`config.mk`:
```
export PLATFORM = asap7
export DESIGN_NAME = mem_access_controller
export DESIGN_NICKNAME = d
export VERILOG_FILES = /design/src/rtl/mem_access_controller.sv
export SDC_FILE = /design/constraint.sdc
export NUM_CORES = 1
export LEC_CHECK = 0
export ABC_AREA = 0
export CAP_MARGIN = 15
export CORE_MARGIN = 1
export CORE_UTILIZATION = 50
export CORNER = BC
export DETAILED_ROUTE_END_ITERATION = 16
export DONT_BUFFER_PORTS = 1
export MAX_ROUTING_LAYER = M5
export PLACE_DENSITY = 0.79
export SLEW_MARGIN = 5
export SYNTH_ARGS = -nofsm -noshare
export SYNTH_HDL_FRONTEND = slang
export SYNTH_SLANG_ARGS = --single-unit
```
`constraint.sdc`:
```
# times in ps, capacitances in fF
create_clock -name CLK -period 825 [get_ports CLK]
set_input_delay 165 -clock CLK [delete_from_list [all_inputs] [get_ports CLK]]
set_output_delay 165 -clock CLK [all_outputs]
set_load 1 [all_outputs]
```
`src/rtl/mem_access_controller.sv`:
```
// -----------------------------------------------------------------------------
// mem_access_controller
//
// Stage-4 data-memory access sequencer for an RV32 pipeline. A load or store
// request is checked for legality (size encoding and natural alignment),
// latched, and presented to a word-wide data memory with byte enables. The
// pipeline is stalled until the memory answers or a cycle budget runs out.
// Loads are aligned and sign/zero-extended into LOAD_DATA; stores are
// lane-replicated so the memory only has to honour DMEM_BYTEEN.
//
// Parameters
//   MAX_WAIT        ACCESS cycles allowed before a timeout fault (1..255)
//
// Ports
//   CLK, RESET      clock (rising edge), asynchronous active-high reset
//   MEM_READ/WRITE  load / store request from stage 4 (write wins if both)
//   FUNCT3          RV32 load/store size and sign encoding
//   ADDRESS         byte address
//   WRITE_DATA      right-aligned store data
//   DMEM_BUSYWAIT   memory busy; low means the access completes this cycle
//   DMEM_READDATA   word returned by memory
//   DMEM_READ/WRITE registered memory strobes, high only in ACCESS
//   DMEM_ADDRESS    word-aligned address
//   DMEM_WRITEDATA  lane-replicated store data
//   DMEM_BYTEEN     byte enables, bit i = byte lane i, non-zero only in ACCESS
//   LOAD_DATA       aligned, extended load result
//   STALL           freeze pipeline stages 1-4
//   ACCESS_FAULT    illegal request (IDLE) or timeout (DONE pulse)
// -----------------------------------------------------------------------------
module mem_access_controller #(
  parameter int unsigned MAX_WAIT = 255
) (
  input  logic        CLK,
  input  logic        RESET,
  input  logic        MEM_READ,
  input  logic        MEM_WRITE,
  input  logic [2:0]  FUNCT3,
  input  logic [31:0] ADDRESS,
  input  logic [31:0] WRITE_DATA,
  input  logic        DMEM_BUSYWAIT,
  input  logic [31:0] DMEM_READDATA,
  output logic        DMEM_READ,
  output logic        DMEM_WRITE,
  output logic [31:0] DMEM_ADDRESS,
  output logic [31:0] DMEM_WRITEDATA,
  output logic [3:0]  DMEM_BYTEEN,
  output logic [31:0] LOAD_DATA,
  output logic        STALL,
  output logic        ACCESS_FAULT
);

  typedef enum logic [1:0] {IDLE, ACCESS, DONE} state_e;

  // Count value seen during the final allowed ACCESS cycle.
  localparam logic [7:0] LAST_CNT = 8'(MAX_WAIT - 1);

  state_e      state_q, state_d;
  logic [7:0]  cnt_q, cnt_d;
  logic [31:0] addr_q, addr_d;
  logic [2:0]  funct3_q, funct3_d;
  logic [31:0] wdata_q, wdata_d;
  logic        is_store_q, is_store_d;
  logic        rd_q, rd_d;
  logic        wr_q, wr_d;
  logic [3:0]  be_q, be_d;
  logic [31:0] load_q, load_d;
  logic        timeout_q, timeout_d;

  logic        req;
  logic        legal;
  logic [3:0]  lane_be;
  logic [31:0] lane_wdata;
  logic [7:0]  byte_sel;
  logic [15:0] half_sel;
  logic [31:0] load_ext;
  logic        stall;
  logic        fault;

  assign req = MEM_READ | MEM_WRITE;

  // Legality: stores have no unsigned variants; halfwords/words need natural
  // alignment.
  always_comb begin
    // NOTE: every signal written in a combinational block gets a default
    // first, so no path leaves it unassigned and no latch is inferred.
    legal = 1'b0;
    case (FUNCT3)
      3'b000:  legal = 1'b1;
      3'b100:  legal = ~MEM_WRITE;
      3'b001:  legal = ~ADDRESS[0];
      3'b101:  legal = ~MEM_WRITE & ~ADDRESS[0];
      3'b010:  legal = (ADDRESS[1:0] == 2'b00);
      default: legal = 1'b0;
    endcase
  end

  // Byte enables and replicated store data, computed from the live request so
  // they can be latched on the IDLE -> ACCESS edge.
  always_comb begin
    lane_be    = 4'b1111;
    lane_wdata = WRITE_DATA;
    case (FUNCT3[1:0])
      2'b00: begin
        lane_be    = 4'b0001 << ADDRESS[1:0];
        lane_wdata = {4{WRITE_DATA[7:0]}};
      end
      2'b01: begin
        lane_be    = ADDRESS[1] ? 4'b1100 : 4'b0011;
        lane_wdata = {2{WRITE_DATA[15:0]}};
      end
      default: begin
        lane_be    = 4'b1111;
        lane_wdata = WRITE_DATA;
      end
    endcase
  end

  // Load alignment and extension from the latched address and size.
  always_comb begin
    case (addr_q[1:0])
      2'b00:   byte_sel = DMEM_READDATA[7:0];
      2'b01:   byte_sel = DMEM_READDATA[15:8];
      2'b10:   byte_sel = DMEM_READDATA[23:16];
      default: byte_sel = DMEM_READDATA[31:24];
    endcase
    half_sel = addr_q[1] ? DMEM_READDATA[31:16] : DMEM_READDATA[15:0];
    case (funct3_q)
      3'b000:  load_ext = {{24{byte_sel[7]}}, byte_sel};
      3'b100:  load_ext = {24'd0, byte_sel};
      3'b001:  load_ext = {{16{half_sel[15]}}, half_sel};
      3'b101:  load_ext = {16'd0, half_sel};
      default: load_ext = DMEM_READDATA;
    endcase
  end

  // Next-state and combinational outputs.
  always_comb begin
    state_d    = state_q;
    cnt_d      = cnt_q;
    addr_d     = addr_q;
    funct3_d   = funct3_q;
    wdata_d    = wdata_q;
    is_store_d = is_store_q;
    rd_d       = rd_q;
    wr_d       = wr_q;
    be_d       = be_q;
    load_d     = load_q;
    timeout_d  = timeout_q;
    stall      = 1'b0;
    fault      = 1'b0;

    case (state_q)
      IDLE: begin
        cnt_d = 8'd0;
        if (req) begin
          if (legal) begin
            stall      = 1'b1;
            addr_d     = ADDRESS;
            funct3_d   = FUNCT3;
            wdata_d    = lane_wdata;
            is_store_d = MEM_WRITE;
            rd_d       = ~MEM_WRITE;
            wr_d       = MEM_WRITE;
            be_d       = lane_be;
            state_d    = ACCESS;
          end else begin
            fault = 1'b1;
          end
        end
      end
      ACCESS: begin
        stall = 1'b1;
        if (!DMEM_BUSYWAIT) begin
          rd_d    = 1'b0;
          wr_d    = 1'b0;
          be_d    = 4'b0000;
          if (!is_store_q) load_d = load_ext;
          state_d = DONE;
        end else if (cnt_q == LAST_CNT) begin
          // Memory never answered: abandon and report in DONE.
          rd_d      = 1'b0;
          wr_d      = 1'b0;
          be_d      = 4'b0000;
          if (!is_store_q) load_d = 32'd0;
          timeout_d = 1'b1;
          state_d   = DONE;
        end else begin
          cnt_d = cnt_q + 8'd1;
        end
      end
      DONE: begin
        // The request is still asserted here; it belongs to the instruction
        // just finished, so it is deliberately ignored.
        fault     = timeout_q;
        timeout_d = 1'b0;
        state_d   = IDLE;
      end
      default: state_d = IDLE;
    endcase
  end

  always_ff @(posedge CLK or posedge RESET) begin
    if (RESET) begin
      state_q    <= IDLE;
      cnt_q      <= 8'd0;
      addr_q     <= 32'd0;
      funct3_q   <= 3'd0;
      wdata_q    <= 32'd0;
      is_store_q <= 1'b0;
      rd_q       <= 1'b0;
      wr_q       <= 1'b0;
      be_q       <= 4'b0000;
      load_q     <= 32'd0;
      timeout_q  <= 1'b0;
    end else begin
      // NOTE: non-blocking assignments make every register update from the
      // pre-edge values, independent of statement order.
      state_q    <= state_d;
      cnt_q      <= cnt_d;
      addr_q     <= addr_d;
      funct3_q   <= funct3_d;
      wdata_q    <= wdata_d;
      is_store_q <= is_store_d;
      rd_q       <= rd_d;
      wr_q       <= wr_d;
      be_q       <= be_d;
      load_q     <= load_d;
      timeout_q  <= timeout_d;
    end
  end

  assign DMEM_READ      = rd_q;
  assign DMEM_WRITE     = wr_q;
  assign DMEM_ADDRESS   = {addr_q[31:2], 2'b00};
  assign DMEM_WRITEDATA = wdata_q;
  assign DMEM_BYTEEN    = be_q;
  assign LOAD_DATA      = load_q;
  // Combinational outputs are masked so reset takes effect without an edge.
  assign STALL          = stall & ~RESET;
  assign ACCESS_FAULT   = fault & ~RESET;

endmodule

```
[Word level (Yosys, flattened, before mapping)]
Index checks and enable logic that the tools add are counted.
Word-level totals
  bits of input ports: 104
  flip-flop bits (word level): 117
  logic and storage cells: 97
Cells by class
  bitwise operators: 7
  reductions and logical operators: 14
  eq/ne operators: 22
  shift operators: 1
  $add $sub $neg: 1
  multiplexer cells: 41
Operators by type and width (number)
  32-bit two-way mux: 4
  32-bit one-hot mux with 4 select lines: 1
  32-bit one-hot mux with 2 select lines: 1
  8-bit one-hot mux with 3 select lines: 1
  4-bit two-way mux: 5
  16-bit two-way mux: 1
  8-bit two-way mux: 2
  4-bit one-hot mux with 2 select lines: 2
  8-bit one-hot mux with 2 select lines: 1
  2-bit != test (second input constant): 7
  3-bit == test (second input constant): 4
  1-bit two-way mux: 12
  3-bit AND reduction: 4
  1-bit one-hot mux with 2 select lines: 5
  8-bit by 1-bit adder with 8-bit output (second input constant): 1
  8-bit == test (second input constant): 1
  2-bit logical NOT: 4
  2-bit two-way mux: 4
  4-bit AND reduction: 2
  2-bit by 1-bit == test with 1-bit output (second input constant): 3
  3-bit by 1-bit == test with 1-bit output (second input constant): 2
  3-bit logical NOT: 2
  1-bit one-hot mux with 5 select lines: 1
  2-bit == test (second input constant): 2
  9 further kinds: 14

[Depth between registers and ports, before layout]
Gate-level depths: netlist of run 1.
  depth in word-level cells: 7
  gate-level depth with buffers: 8
  gate-level depth less buffers: 5

[Worst setup path after synthesis of run 1]
No wires, ideal clock.
  path kind: input-to-output
  from: input port RESET
  to: output port STALL
  path slack: 192.3 ps
  cell stages on the path: 2
  buffers on the path: 0
  data arrival time: 467.7 ps
  cell sequence: INVx1 -> AND3x1
On the way
  longest elaborated chain between the ends: 2
Ends and longest elaborated chain
  from (decl): line 34  | input logic RESET,
  1-bit inverter: line 239  | assign STALL = stall & ~RESET;
  1-bit bitwise AND: line 239
  to (decl): line 48  | output logic STALL,
No other way between the ends.

[Worst setup path after layout of run 1]
  from: input port RESET
  to: output port ACCESS_FAULT
On the way
  longest elaborated chain between the ends: 2
Ends and longest elaborated chain
  1-bit inverter: line 240  | assign ACCESS_FAULT = fault & ~RESET;
  1-bit bitwise AND: line 240
  to (decl): line 49  | output logic ACCESS_FAULT
No other way between the ends.

==> summary.md, run 1 <==
| Metric | Value |
|---|---|
| Synthesis-to-layout area growth | `8.24%` |
| WHS Path Cells | `1` |
| Portion of total power attributed to combinational logic | `35.2%` |
| Leak Pwr | `0.0492 uW` |
| Area of the mapped netlist | `98.4 um^2` |
| CP Depth | `2` |
| Crit path max fanout | `52` |
| Share of the clock period used by the worst path | `52.0%` |
| Final min period | `429 ps` |
| Buffers on Ports | `0` |
| Sinks on Clock Net | `117` |
| Clock-pin slew on the worst setup and hold paths | `10 ps` |
| Crit path arrival time | `264 ps` |
| CTS Buf Count | `17` |
| Path type of the worst setup path | `in -> out` |
| Clock tree from TritonCTS | `done` |
| Routed M2 length | `722 um` |
| Starting utilization of the core area | `51.1%` |
| Clock tree root buffer cell | `BUFx4_ASAP7_75t_R` |
| Post-CTS setup buffers | `0` |
| Total power density per cell area | `8960 mW/mm^2` |
| End of the worst register-to-register path | `DMEM_READ` |
| Sequential standard cell area | `44.4 um^2` |
| Number of H-tree branching levels | `4` |
| Num rows | `51` |
| Total non-filler cell area in the finished layout | `107 um^2` |
| Multi-input gate area | `41.4 um^2` |
| Status | `completed` |
| Synth Register Bits | `117` |
| Number of buffers and inverters on the critical path | `1` |
| Final-stage net count | `922` |
| Slew margin rel. | `24.8%` |
| Cell count after synthesis | `759` |
| Share of the synthesized area in the top cell type | `45.1%` |
| Detail Route Antenna Nets | `0` |
| WL M3 | `996 um` |
| Commonest cells after routing, fill and taps aside | `INVx1_ASAP7_75t_R (143), DFFASRHQNx1_ASAP7_75t_R (117), TIEHIx1_ASAP7_75t_R (117)` |
| Measured slew at the worst slew-check pin | `241 ps` |
| Depth of the worst register-to-register path | `5` |
| Max-slew violation count | `0` |
| Post-placement cell area | `101 um^2` |
| Core Util, Final | `55.3%` |
| Syn_area_per_cell | `0.130 um^2` |
| Yosys top cell by area | `DFFASRHQNx1_ASAP7_75t_R` |
| CP Capture Point | `ACCESS_FAULT` |
| Overall fraction of global-route tracks in use | `13.7%` |
| Chip height | `16.0 um` |
| Relative contribution of sequential cells to total power | `37.0%` |
| CP delay by family, top | `buffers and inverters` |
| Post-DP HPWL | `1610 um` |
| Average wire per cell in the routed design | `2.39 um` |
| Filler instances | `1013` |
| Number of global-route vias before repair | `6371` |
| First-iteration detailed-routing DRC count | `264` |
| Seq/Total Area, Yosys | `45.1%` |
| Crit path cell chain | `INVx2 > AND2x2` |
| DIE WIDTH | `16.0 um` |
| Commonest non-fill, non-tap cell in the layout | `INVx1_ASAP7_75t_R` |
| Core area | `193 um^2` |
| Number of buffers inserted for hold repair after clock tree synthesis | `0` |
| Max incr delay on CP | `43 ps` |
| Endpoint kind of the worst setup timing path | `output port` |
| Number of hold violations in the final report | `0` |
| Wirelength, routed | `2230 um` |
| DR vias/cell | `7.37` |
| Element type at the critical path start | `input pin` |
| Total negative slack | `0 ps` |
| Hold Crit Class | `reg -> reg` |
| Proportion of power drawn by the clock network | `27.8%` |
| RSZ-0062 raised after global routing | `false` |
| Maximum vdd drop | `2.06 mV` |
| Number of distinct standard cells referenced by the synthesized netlist | `31` |
| Switching power summed over all nets | `306 uW` |
| Maximum number of pins on one net before global-route repair | `77` |
| Clock Path Buffers | `2` |
| Number of standard cells in the layout, taps in and fillers out | `933` |
| Internal reg-to-reg setup slack | `461 ps` |
| Antenna diode count | `0` |
| Synth warn | `1` |
| Proportion of total power due to net switching | `32.1%` |
| First-pass detailed-route iteration total | `4` |
| Worst EP required | `660 ps` |
| Source of the critical timing path | `RESET` |
| Number of I/O pins | `208` |
| Share of post-route cells with drive strength above 1 | `25.3%` |
| Maximum clock frequency | `2330 MHz` |
| Setup violation total in the final timing report | `0` |
| GP Congestion | `0.646` |
| Max-cap check violation count | `0` |
| Inst Count DP | `899` |
| Ranking of synthesized cells by area | `DFFASRHQNx1_ASAP7_75t_R (45%), AO21x1_ASAP7_75t_R (9.2%), OA21x2_ASAP7_75t_R (7.8%)` |
| Reg2Reg Launch Point | `state_q[1]` |
| Slowest CP cell | `INVx2_ASAP7_75t_R` |
| Remaining routing DRC violations | `0` |
| Detailed-routed wire length on M4 | `360 um` |
| First-pass GRT wire length | `3430 um` |
| Worst setup skew after layout | `4.27 ps` |
| Worst skew pair latency | `62 ps` |
| Internal Power | `648 uW` |
| # resized after CTS | `0` |
| Aggregate global routing overflow | `0` |
| Die ar. | `257 um^2` |
| Via count | `6877` |
[Yosys cell counts]
cell,number
OA21x2_ASAP7_75t_R,75
TIEHIx1_ASAP7_75t_R,1
OAI21x1_ASAP7_75t_R,23
AO22x1_ASAP7_75t_R,20
AOI211x1_ASAP7_75t_R,1
AO21x2_ASAP7_75t_R,3
BUFx2_ASAP7_75t_R,73
OR4x1_ASAP7_75t_R,7
INVx1_ASAP7_75t_R,144
NOR3x1_ASAP7_75t_R,1
OAI22x1_ASAP7_75t_R,8
AO221x1_ASAP7_75t_R,7
DFFASRHQNx1_ASAP7_75t_R,117
NOR2x1_ASAP7_75t_R,5
AO32x1_ASAP7_75t_R,3
NAND2x1_ASAP7_75t_R,19
AOI21x1_ASAP7_75t_R,9
AND4x1_ASAP7_75t_R,3
AND5x1_ASAP7_75t_R,1
AO21x1_ASAP7_75t_R,104
OR2x2_ASAP7_75t_R,37
AO222x2_ASAP7_75t_R,3
AND3x1_ASAP7_75t_R,11
AND2x2_ASAP7_75t_R,34
OA211x2_ASAP7_75t_R,18
OR5x1_ASAP7_75t_R,2
TIELOx1_ASAP7_75t_R,1
BUFx3_ASAP7_75t_R,5
AO33x2_ASAP7_75t_R,1
BUFx6f_ASAP7_75t_R,4
OR3x1_ASAP7_75t_R,19
[power groups by stage]
stage | clock [uW] | combinational [uW] | sequential, uW
floorplan | 0 | 336 | 343
global placement | 0 | 322 | 364
detailed placement | 0 | 324 | 365
CTS | 267 | 325 | 362
global route | 275 | 353 | 357
finish | 266 | 336 | 353
[state kept, by name, summed over array words and instances (netlist names)]
| name | cells |
|---|---|
| addr_q | 32 |
| state_q | 2 |
| DMEM_READ | 1 |
| DMEM_BYTEEN | 4 |
| funct3_q | 3 |
| LOAD_DATA | 32 |
| cnt_q | 8 |
| DMEM_WRITE | 1 |
| timeout_q | 1 |
| DMEM_WRITEDATA | 32 |
| is_store_q | 1 |
[logic make-up after synthesis]
family,share of synthesized area (%)
other,0.0889
AO/OA/AOI/OAI,29.4
buffers and inverters,12.8
AND/OR/NAND/NOR,12.7
flip-flops,45.1
[cell type report]
type	instances	area share, %
Sequential cell	117	41.6
Multi-Input combinational cell	414	38.9
Inverter	144	5.92
Tie cell	119	4.89
Clock buffer	28	4.86
Tap cell	102	2.79
Timing Repair Buffer	5	0.712
Clock inverter	4	0.328
[worst min path at each step]
stage	from	end	slack [ps]
after CTS	DMEM_BYTEEN[2]	DMEM_BYTEEN[2]	39
after global routing	DMEM_BYTEEN[2]	DMEM_BYTEEN[2]	40
after global placement	DMEM_BYTEEN[0]	DMEM_BYTEEN[0]	38
after detailed placement	DMEM_BYTEEN[2]	DMEM_BYTEEN[2]	39
after floorplan	LOAD_DATA[7]	LOAD_DATA[7]	37
final	DMEM_BYTEEN[2]	DMEM_BYTEEN[2]	39
[routing by layer]
layer | share of wire [%] | track usage [%]
M2 | 32 | 21.8
M3 | 45 | 19.0
M4 | 16 | 6.97
M5 | 6.8 | 4.71
M6 | 0 | -
M7 | 0 | -
[worst reg2reg max path, delay by kind of cell, from the launching register on]
kind                   cells  stage delay, ps
AO/OA/AOI/OAI              1              15
flip-flops                 1              74
AND/OR/NAND/NOR            3             219
buffers and inverters      1              43
[stage by stage]
stage	power (uW)	worst slack, ps	hold WS, ps
2_1_floorplan	679	192	36.9
3_3_place_gp	686	391	38.4
3_5_place_dp	690	382	38.9
4_1_cts	954	393	39.2
5_1_grt	985	393	39.6
6_report	955	396	39.2
(Power assumes the default switching activity.)
==> inputs of run 2 (changes only) <==
==> constraint.sdc (replaced) <==
# times in ps, capacitances in fF
create_clock -name CLK -period 440 [get_ports CLK]
set_input_delay 88 -clock CLK [delete_from_list [all_inputs] [get_ports CLK]]
set_output_delay 88 -clock CLK [all_outputs]
set_load 1 [all_outputs]
==> run 2 against run 1 <==
Compared with the run above: highest routed layer unchanged; count of clock-buffer cells in the layout shrank 6; setup slack lost 300 ps; sequential power is 87% higher; combinational power increased by 85%; sequential share of layout area rose by 0.23 points; first-iteration DRC count is 13% lower; critical path depth grew 1; clock skew up 0.12 ps; die area unchanged; via count is 0.44% lower; critical endpoint unchanged.
==> summary.md, run 2 (same netlist as run 1, synthesis figures left out) <==
| Metric | Value |
|---|---|
| Synthesis-to-layout area growth | `7.63%` |
| Clock tree root buffer cell | `BUFx4_ASAP7_75t_R` |
| Aggregate global routing overflow | `0` |
| Starting utilization of the core area | `51.1%` |
| Maximum clock frequency | `2900 MHz` |
| DIE WIDTH | `16.0 um` |
| Final-stage net count | `923` |
| Max-slew violation count | `0` |
| Number of standard cells in the layout, taps in and fillers out | `934` |
| Number of I/O pins | `208` |
| Antenna diode count | `0` |
| Sequential standard cell area | `44.4 um^2` |
| Remaining routing DRC violations | `0` |
| Crit path arrival time | `257 ps` |
| Worst skew pair latency | `62 ps` |
| Sinks on Clock Net | `117` |
| Commonest cells after routing, fill and taps aside | `INVx1_ASAP7_75t_R (143), DFFASRHQNx1_ASAP7_75t_R (117), TIEHIx1_ASAP7_75t_R (117)` |
| Internal reg-to-reg setup slack | `134 ps` |
| Post-DP HPWL | `1630 um` |
| GP Congestion | `0.637` |
| Commonest non-fill, non-tap cell in the layout | `INVx1_ASAP7_75t_R` |
| Wirelength, routed | `2240 um` |
| Source of the critical timing path | `state_q[1]` |
| CTS Buf Count | `17` |
| Num rows | `51` |
| First-iteration detailed-routing DRC count | `229` |
| Slew margin rel. | `42.1%` |
| Number of global-route vias before repair | `6311` |
| Total power density per cell area | `16500 mW/mm^2` |
| Detail Route Antenna Nets | `0` |
| Hold EP | `DMEM_READ` |
| Die ar. | `257 um^2` |
| Filler instances | `1058` |
| First-pass GRT wire length | `3430 um` |
| Clock tree from TritonCTS | `done` |
| Chip height | `16.0 um` |
| # resized after CTS | `0` |
| Detailed-routed wire length on M4 | `322 um` |
| Number of hold violations in the final report | `0` |
| Max-cap check violation count | `0` |
| Source of the worst hold timing path | `MEM_WRITE` |
| Inst Count DP | `902` |
| Max layer used | `M5` |
| Total negative slack | `0 ps` |
| Share of post-route cells with drive strength above 1 | `25.4%` |
| WHS Path Cells | `1` |
| Measured slew at the worst slew-check pin | `185 ps` |
| Clock-pin slew on the worst setup and hold paths | `11 ps` |
| Maximum number of pins on one net before global-route repair | `64` |
| Endpoint kind of the worst setup timing path | `output port` |
| Core area | `193 um^2` |
| Post-CTS setup buffers | `0` |
| Status | `completed` |
| Via count | `6847` |
| Reg2Reg Launch Point | `state_q[1]` |
| Setup violation total in the final timing report | `0` |
| Maximum vdd drop | `3.60 mV` |
| Number of H-tree branching levels | `4` |
| Element type at the critical path start | `flop` |
| Average wire per cell in the routed design | `2.40 um` |
| Total non-filler cell area in the finished layout | `106 um^2` |
| Total power after layout | `1750 uW` |
| First-pass detailed-route iteration total | `4` |
| Multi-input gate area | `41.4 um^2` |
| Worst setup skew after layout | `4.39 ps` |
| Number of buffers inserted for hold repair after clock tree synthesis | `0` |
| WL M3 | `1010 um` |
| Worst EP required | `352 ps` |
| Hold Crit Class | `in -> reg` |
| Clock Path Buffers | `2` |
| Leak Pwr | `0.0487 uW` |
| Buffers on Ports | `0` |
| Final min period | `345 ps` |
| Depth of the worst register-to-register path | `4` |
| DR vias/cell | `7.33` |
| Post-placement cell area | `101 um^2` |
| Crit path max fanout | `17` |
| Path type of the worst setup path | `reg -> out` |
| Routed M2 length | `756 um` |
| Overall fraction of global-route tracks in use | `13.7%` |
| Share of the clock period used by the worst path | `78.4%` |
| End of the worst register-to-register path | `funct3_q[0]` |
| RSZ-0062 raised after global routing | `false` |
## run 2: per-stage QoR
stage                     hold slack, ps  util [%]  setup slack, ps
final                               20.3      55.0             95.2
after global routing                16.1      55.0             86.2
after CTS                           17.1      55.0             95.3
after detailed placement            38.9      52.3              122
after global placement              38.3      52.3              125
after floorplan                     36.9         -             98.5
## run 2: routing by layer
| metal | vias up | GRT usage, % |
|---|---|---|
| M5 | 0 | 4.43 |
| M1 | 2475 | - |
| M4 | 126 | 6.50 |
| M7 | - | - |
| M3 | 551 | 19.1 |
| M2 | 3695 | 22.2 |
| M6 | 0 | - |
## run 2: worst max-delay path, stage by stage (launching register included)
cell	delay [ps]
DFFASRHQNx1_ASAP7_75t_R	71
AND3x1_ASAP7_75t_R	55
AO33x2_ASAP7_75t_R	50
AND2x2_ASAP7_75t_R	16
## run 2: how the worst max path moves through the flow
stage	end	cells after the start
after floorplan	STALL	2
after global placement	DMEM_WRITEDATA[29]	6
after detailed placement	DMEM_WRITEDATA[29]	6
after CTS	ACCESS_FAULT	3
after global routing	ACCESS_FAULT	3
final	ACCESS_FAULT	3
## run 2: cell type report
type                            count  area share, %
Sequential cell                   117           41.9
Tie cell                          119           4.91
Tap cell                          102           2.81
Multi-Input combinational cell    414           39.1
Clock inverter                     10          0.784
Inverter                          144           5.97
Timing Repair Buffer                6          0.495
Clock buffer                       22           4.07
## run 2: report_power, final
part           internal (uW)  switching [uW]
Sequential               585            74.8
Clock                    286             183
Combinational            296             327
==> inputs of run 3 (changes only) <==
==> constraint.sdc (replaced) <==
# times in ps, capacitances in fF
create_clock -name CLK -period 330 [get_ports CLK]
set_input_delay 66 -clock CLK [delete_from_list [all_inputs] [get_ports CLK]]
set_output_delay 66 -clock CLK [all_outputs]
set_load 1 [all_outputs]
==> run 3 against run 2 <==
Compared with the run above: critical path depth stayed put; flip-flop and latch count stayed put; sequential share of layout area is 0.36 points lower; largest cell class unchanged; clock skew is 0.86 ps lower; highest routed layer unchanged; count of clock-buffer cells in the layout is 2 higher; sequential power is 32% higher; first-iteration DRC count is 12% lower; utilization is 0.48 points higher.
==> summary.md, run 3 (same netlist as run 1, synthesis figures left out) <==
| Metric | Value |
|---|---|
| Maximum clock frequency | `3410 MHz` |
| Measured slew at the worst slew-check pin | `179 ps` |
| Source of the worst hold timing path | `ADDRESS[9]` |
| Path type of the worst setup path | `reg -> out` |
| Share of the clock period used by the worst path | `88.9%` |
| RSZ-0062 raised after global routing | `false` |
| Element type at the critical path start | `flop` |
| Commonest cells after routing, fill and taps aside | `INVx1_ASAP7_75t_R (143), DFFASRHQNx1_ASAP7_75t_R (117), TIEHIx1_ASAP7_75t_R (117)` |
| DR vias/cell | `7.33` |
| Wirelength, routed | `2190 um` |
| Clock tree from TritonCTS | `done` |
| Switching power summed over all nets | `758 uW` |
| Number of buffers and inverters on the critical path | `1` |
| Sinks on Clock Net | `117` |
| Max-cap check violation count | `0` |
| Depth of the worst register-to-register path | `5` |
| Core area | `193 um^2` |
| Final min period | `293 ps` |
| Slew margin rel. | `44.1%` |
| Portion of total power attributed to combinational logic | `36.1%` |
| Number of global-route vias before repair | `6261` |
| Clock Path Buffers | `2` |
| Crit path arrival time | `227 ps` |
| CTS Buf Count | `17` |
| Worst setup skew after layout | `3.52 ps` |
| Setup violation total in the final timing report | `0` |
| Total power after layout | `2330 uW` |
| Commonest non-fill, non-tap cell in the layout | `INVx1_ASAP7_75t_R` |
| Internal reg-to-reg setup slack | `65 ps` |
| Endpoint kind of the worst setup timing path | `output port` |
| CP delay by family, top | `flip-flops` |
| Internal Power | `1570 uW` |
| Aggregate global routing overflow | `0` |
| Remaining routing DRC violations | `0` |
| Starting utilization of the core area | `51.1%` |
| Proportion of power drawn by the clock network | `26.8%` |
| Total power density per cell area | `21800 mW/mm^2` |
| Crit path max fanout | `13` |
| Reg2Reg Launch Point | `state_q[1]` |
| Num rows | `51` |
| Number of H-tree branching levels | `4` |
| Proportion of total power due to net switching | `32.5%` |
| Maximum vdd drop | `4.92 mV` |
| Leak Pwr | `0.0496 uW` |
| Total negative slack | `0 ps` |
| Slowest CP cell | `DFFASRHQNx1_ASAP7_75t_R` |
| WHS Path Cells | `1` |
| End of the worst register-to-register path | `DMEM_WRITEDATA[28]` |
| First-pass detailed-route iteration total | `4` |
| Buffers on Ports | `0` |
| GP Congestion | `0.637` |
| Number of hold violations in the final report | `0` |
| # resized after CTS | `0` |
| Chip height | `16.0 um` |
| Final-stage net count | `933` |
| Synthesis-to-layout area growth | `8.56%` |
| Detail Route Antenna Nets | `0` |
| Clock tree root buffer cell | `BUFx4_ASAP7_75t_R` |
| Status | `completed` |
| Hold EP | `addr_q[9]` |
| Relative contribution of sequential cells to total power | `37.2%` |
| First-iteration detailed-routing DRC count | `202` |
| First-pass GRT wire length | `3390 um` |
| Hold Crit Class | `in -> reg` |
| Overall fraction of global-route tracks in use | `13.4%` |
| Number of buffers inserted for hold repair after clock tree synthesis | `1` |
| Average wire per cell in the routed design | `2.33 um` |
| Share of post-route cells with drive strength above 1 | `26.1%` |
| Clock-pin slew on the worst setup and hold paths | `12 ps` |
| Filler instances | `1067` |
| Worst skew pair latency | `61 ps` |
| Post-DP HPWL | `1630 um` |
| Die ar. | `257 um^2` |
| Number of I/O pins | `208` |
| Crit path cell chain | `INVx1 > AO33x2 > AND2x2` |
| Antenna diode count | `0` |
| Worst EP required | `264 ps` |
| Maximum number of pins on one net before global-route repair | `63` |
| Max-slew violation count | `0` |
| DIE WIDTH | `16.0 um` |
| Post-CTS setup buffers | `0` |
| Max incr delay on CP | `72 ps` |
| Via count | `6907` |
==> run 3: cell types whose count changed in the layout (fill, tap and decap cells not counted), sizes merged <==
| cell | change |
|---|---|
| BUF | +12 |
| INV | -4 |
==> run 3: through the flow <==
step / hold WS (ps) / instance area [um^2] / util, % / setup WS (ps) / std cells
after floorplan: 36.9 / 104 / - / 32.5 / 876
after global placement: 38.3 / 102 / 52.8 / 73.8 / 911
after detailed placement: 38.5 / 102 / 52.8 / 72.5 / 911
after CTS: 4.67 / 107 / 55.5 / 34.8 / 942
after global routing: 3.35 / 107 / 55.5 / 25.3 / 942
final: 6.51 / 107 / 55.5 / 36.7 / 942
==> run 3: power groups by stage <==
stage                     clock network, uW  registers, uW  logic (uW)
after CTS                               629            867         844
final                                   624            867         841
after detailed placement                  0            877         842
after global placement                    0            875         836
after floorplan                           0            855         839
after global routing                    646            876         883
==> run 3: worst max-delay path by stage <==
stage                     cells past startpoint  startpoint            endpoint  slack (ps)
after floorplan                               2       RESET               STALL          33
after global placement                        6   MEM_WRITE  DMEM_WRITEDATA[23]          74
after detailed placement                      6   MEM_WRITE  DMEM_WRITEDATA[23]          73
after CTS                                     3  state_q[1]        ACCESS_FAULT          35
after global routing                          3  state_q[1]        ACCESS_FAULT          25
final                                         3  state_q[1]        ACCESS_FAULT          37
==> run 3: cell type report <==
type                    count  area, um^2  share of cell area (%)
clock buffers              24        4.67                    4.37
clock inverters             6       0.481                   0.450
inverters                 144        6.33                    5.92
multi-input cells         414        41.4                    38.8
flip-flops and latches    117        44.4                    41.5
well taps                 102        2.97                    2.78
tie cells                 119        5.21                    4.87
repair buffers             16        1.44                    1.35
==> run 3: metal layers <==
layer | vias to the layer above | GRT usage [%] | wire, um
M7 | - | - | 0
M6 | 0 | - | 0
M5 | 0 | 4.47 | 152
M4 | 131 | 6.90 | 358
M3 | 556 | 18.0 | 960
M2 | 3727 | 22.1 | 721
M1 | 2493 | - | -
==> run 3: worst register-to-register path: cells and delay by family, from the launching register on <==
family,cells,stage delay [ps]
flip-flops,1,72
AO/OA/AOI/OAI,2,52
buffers and inverters,1,37
AND/OR/NAND/NOR,2,91
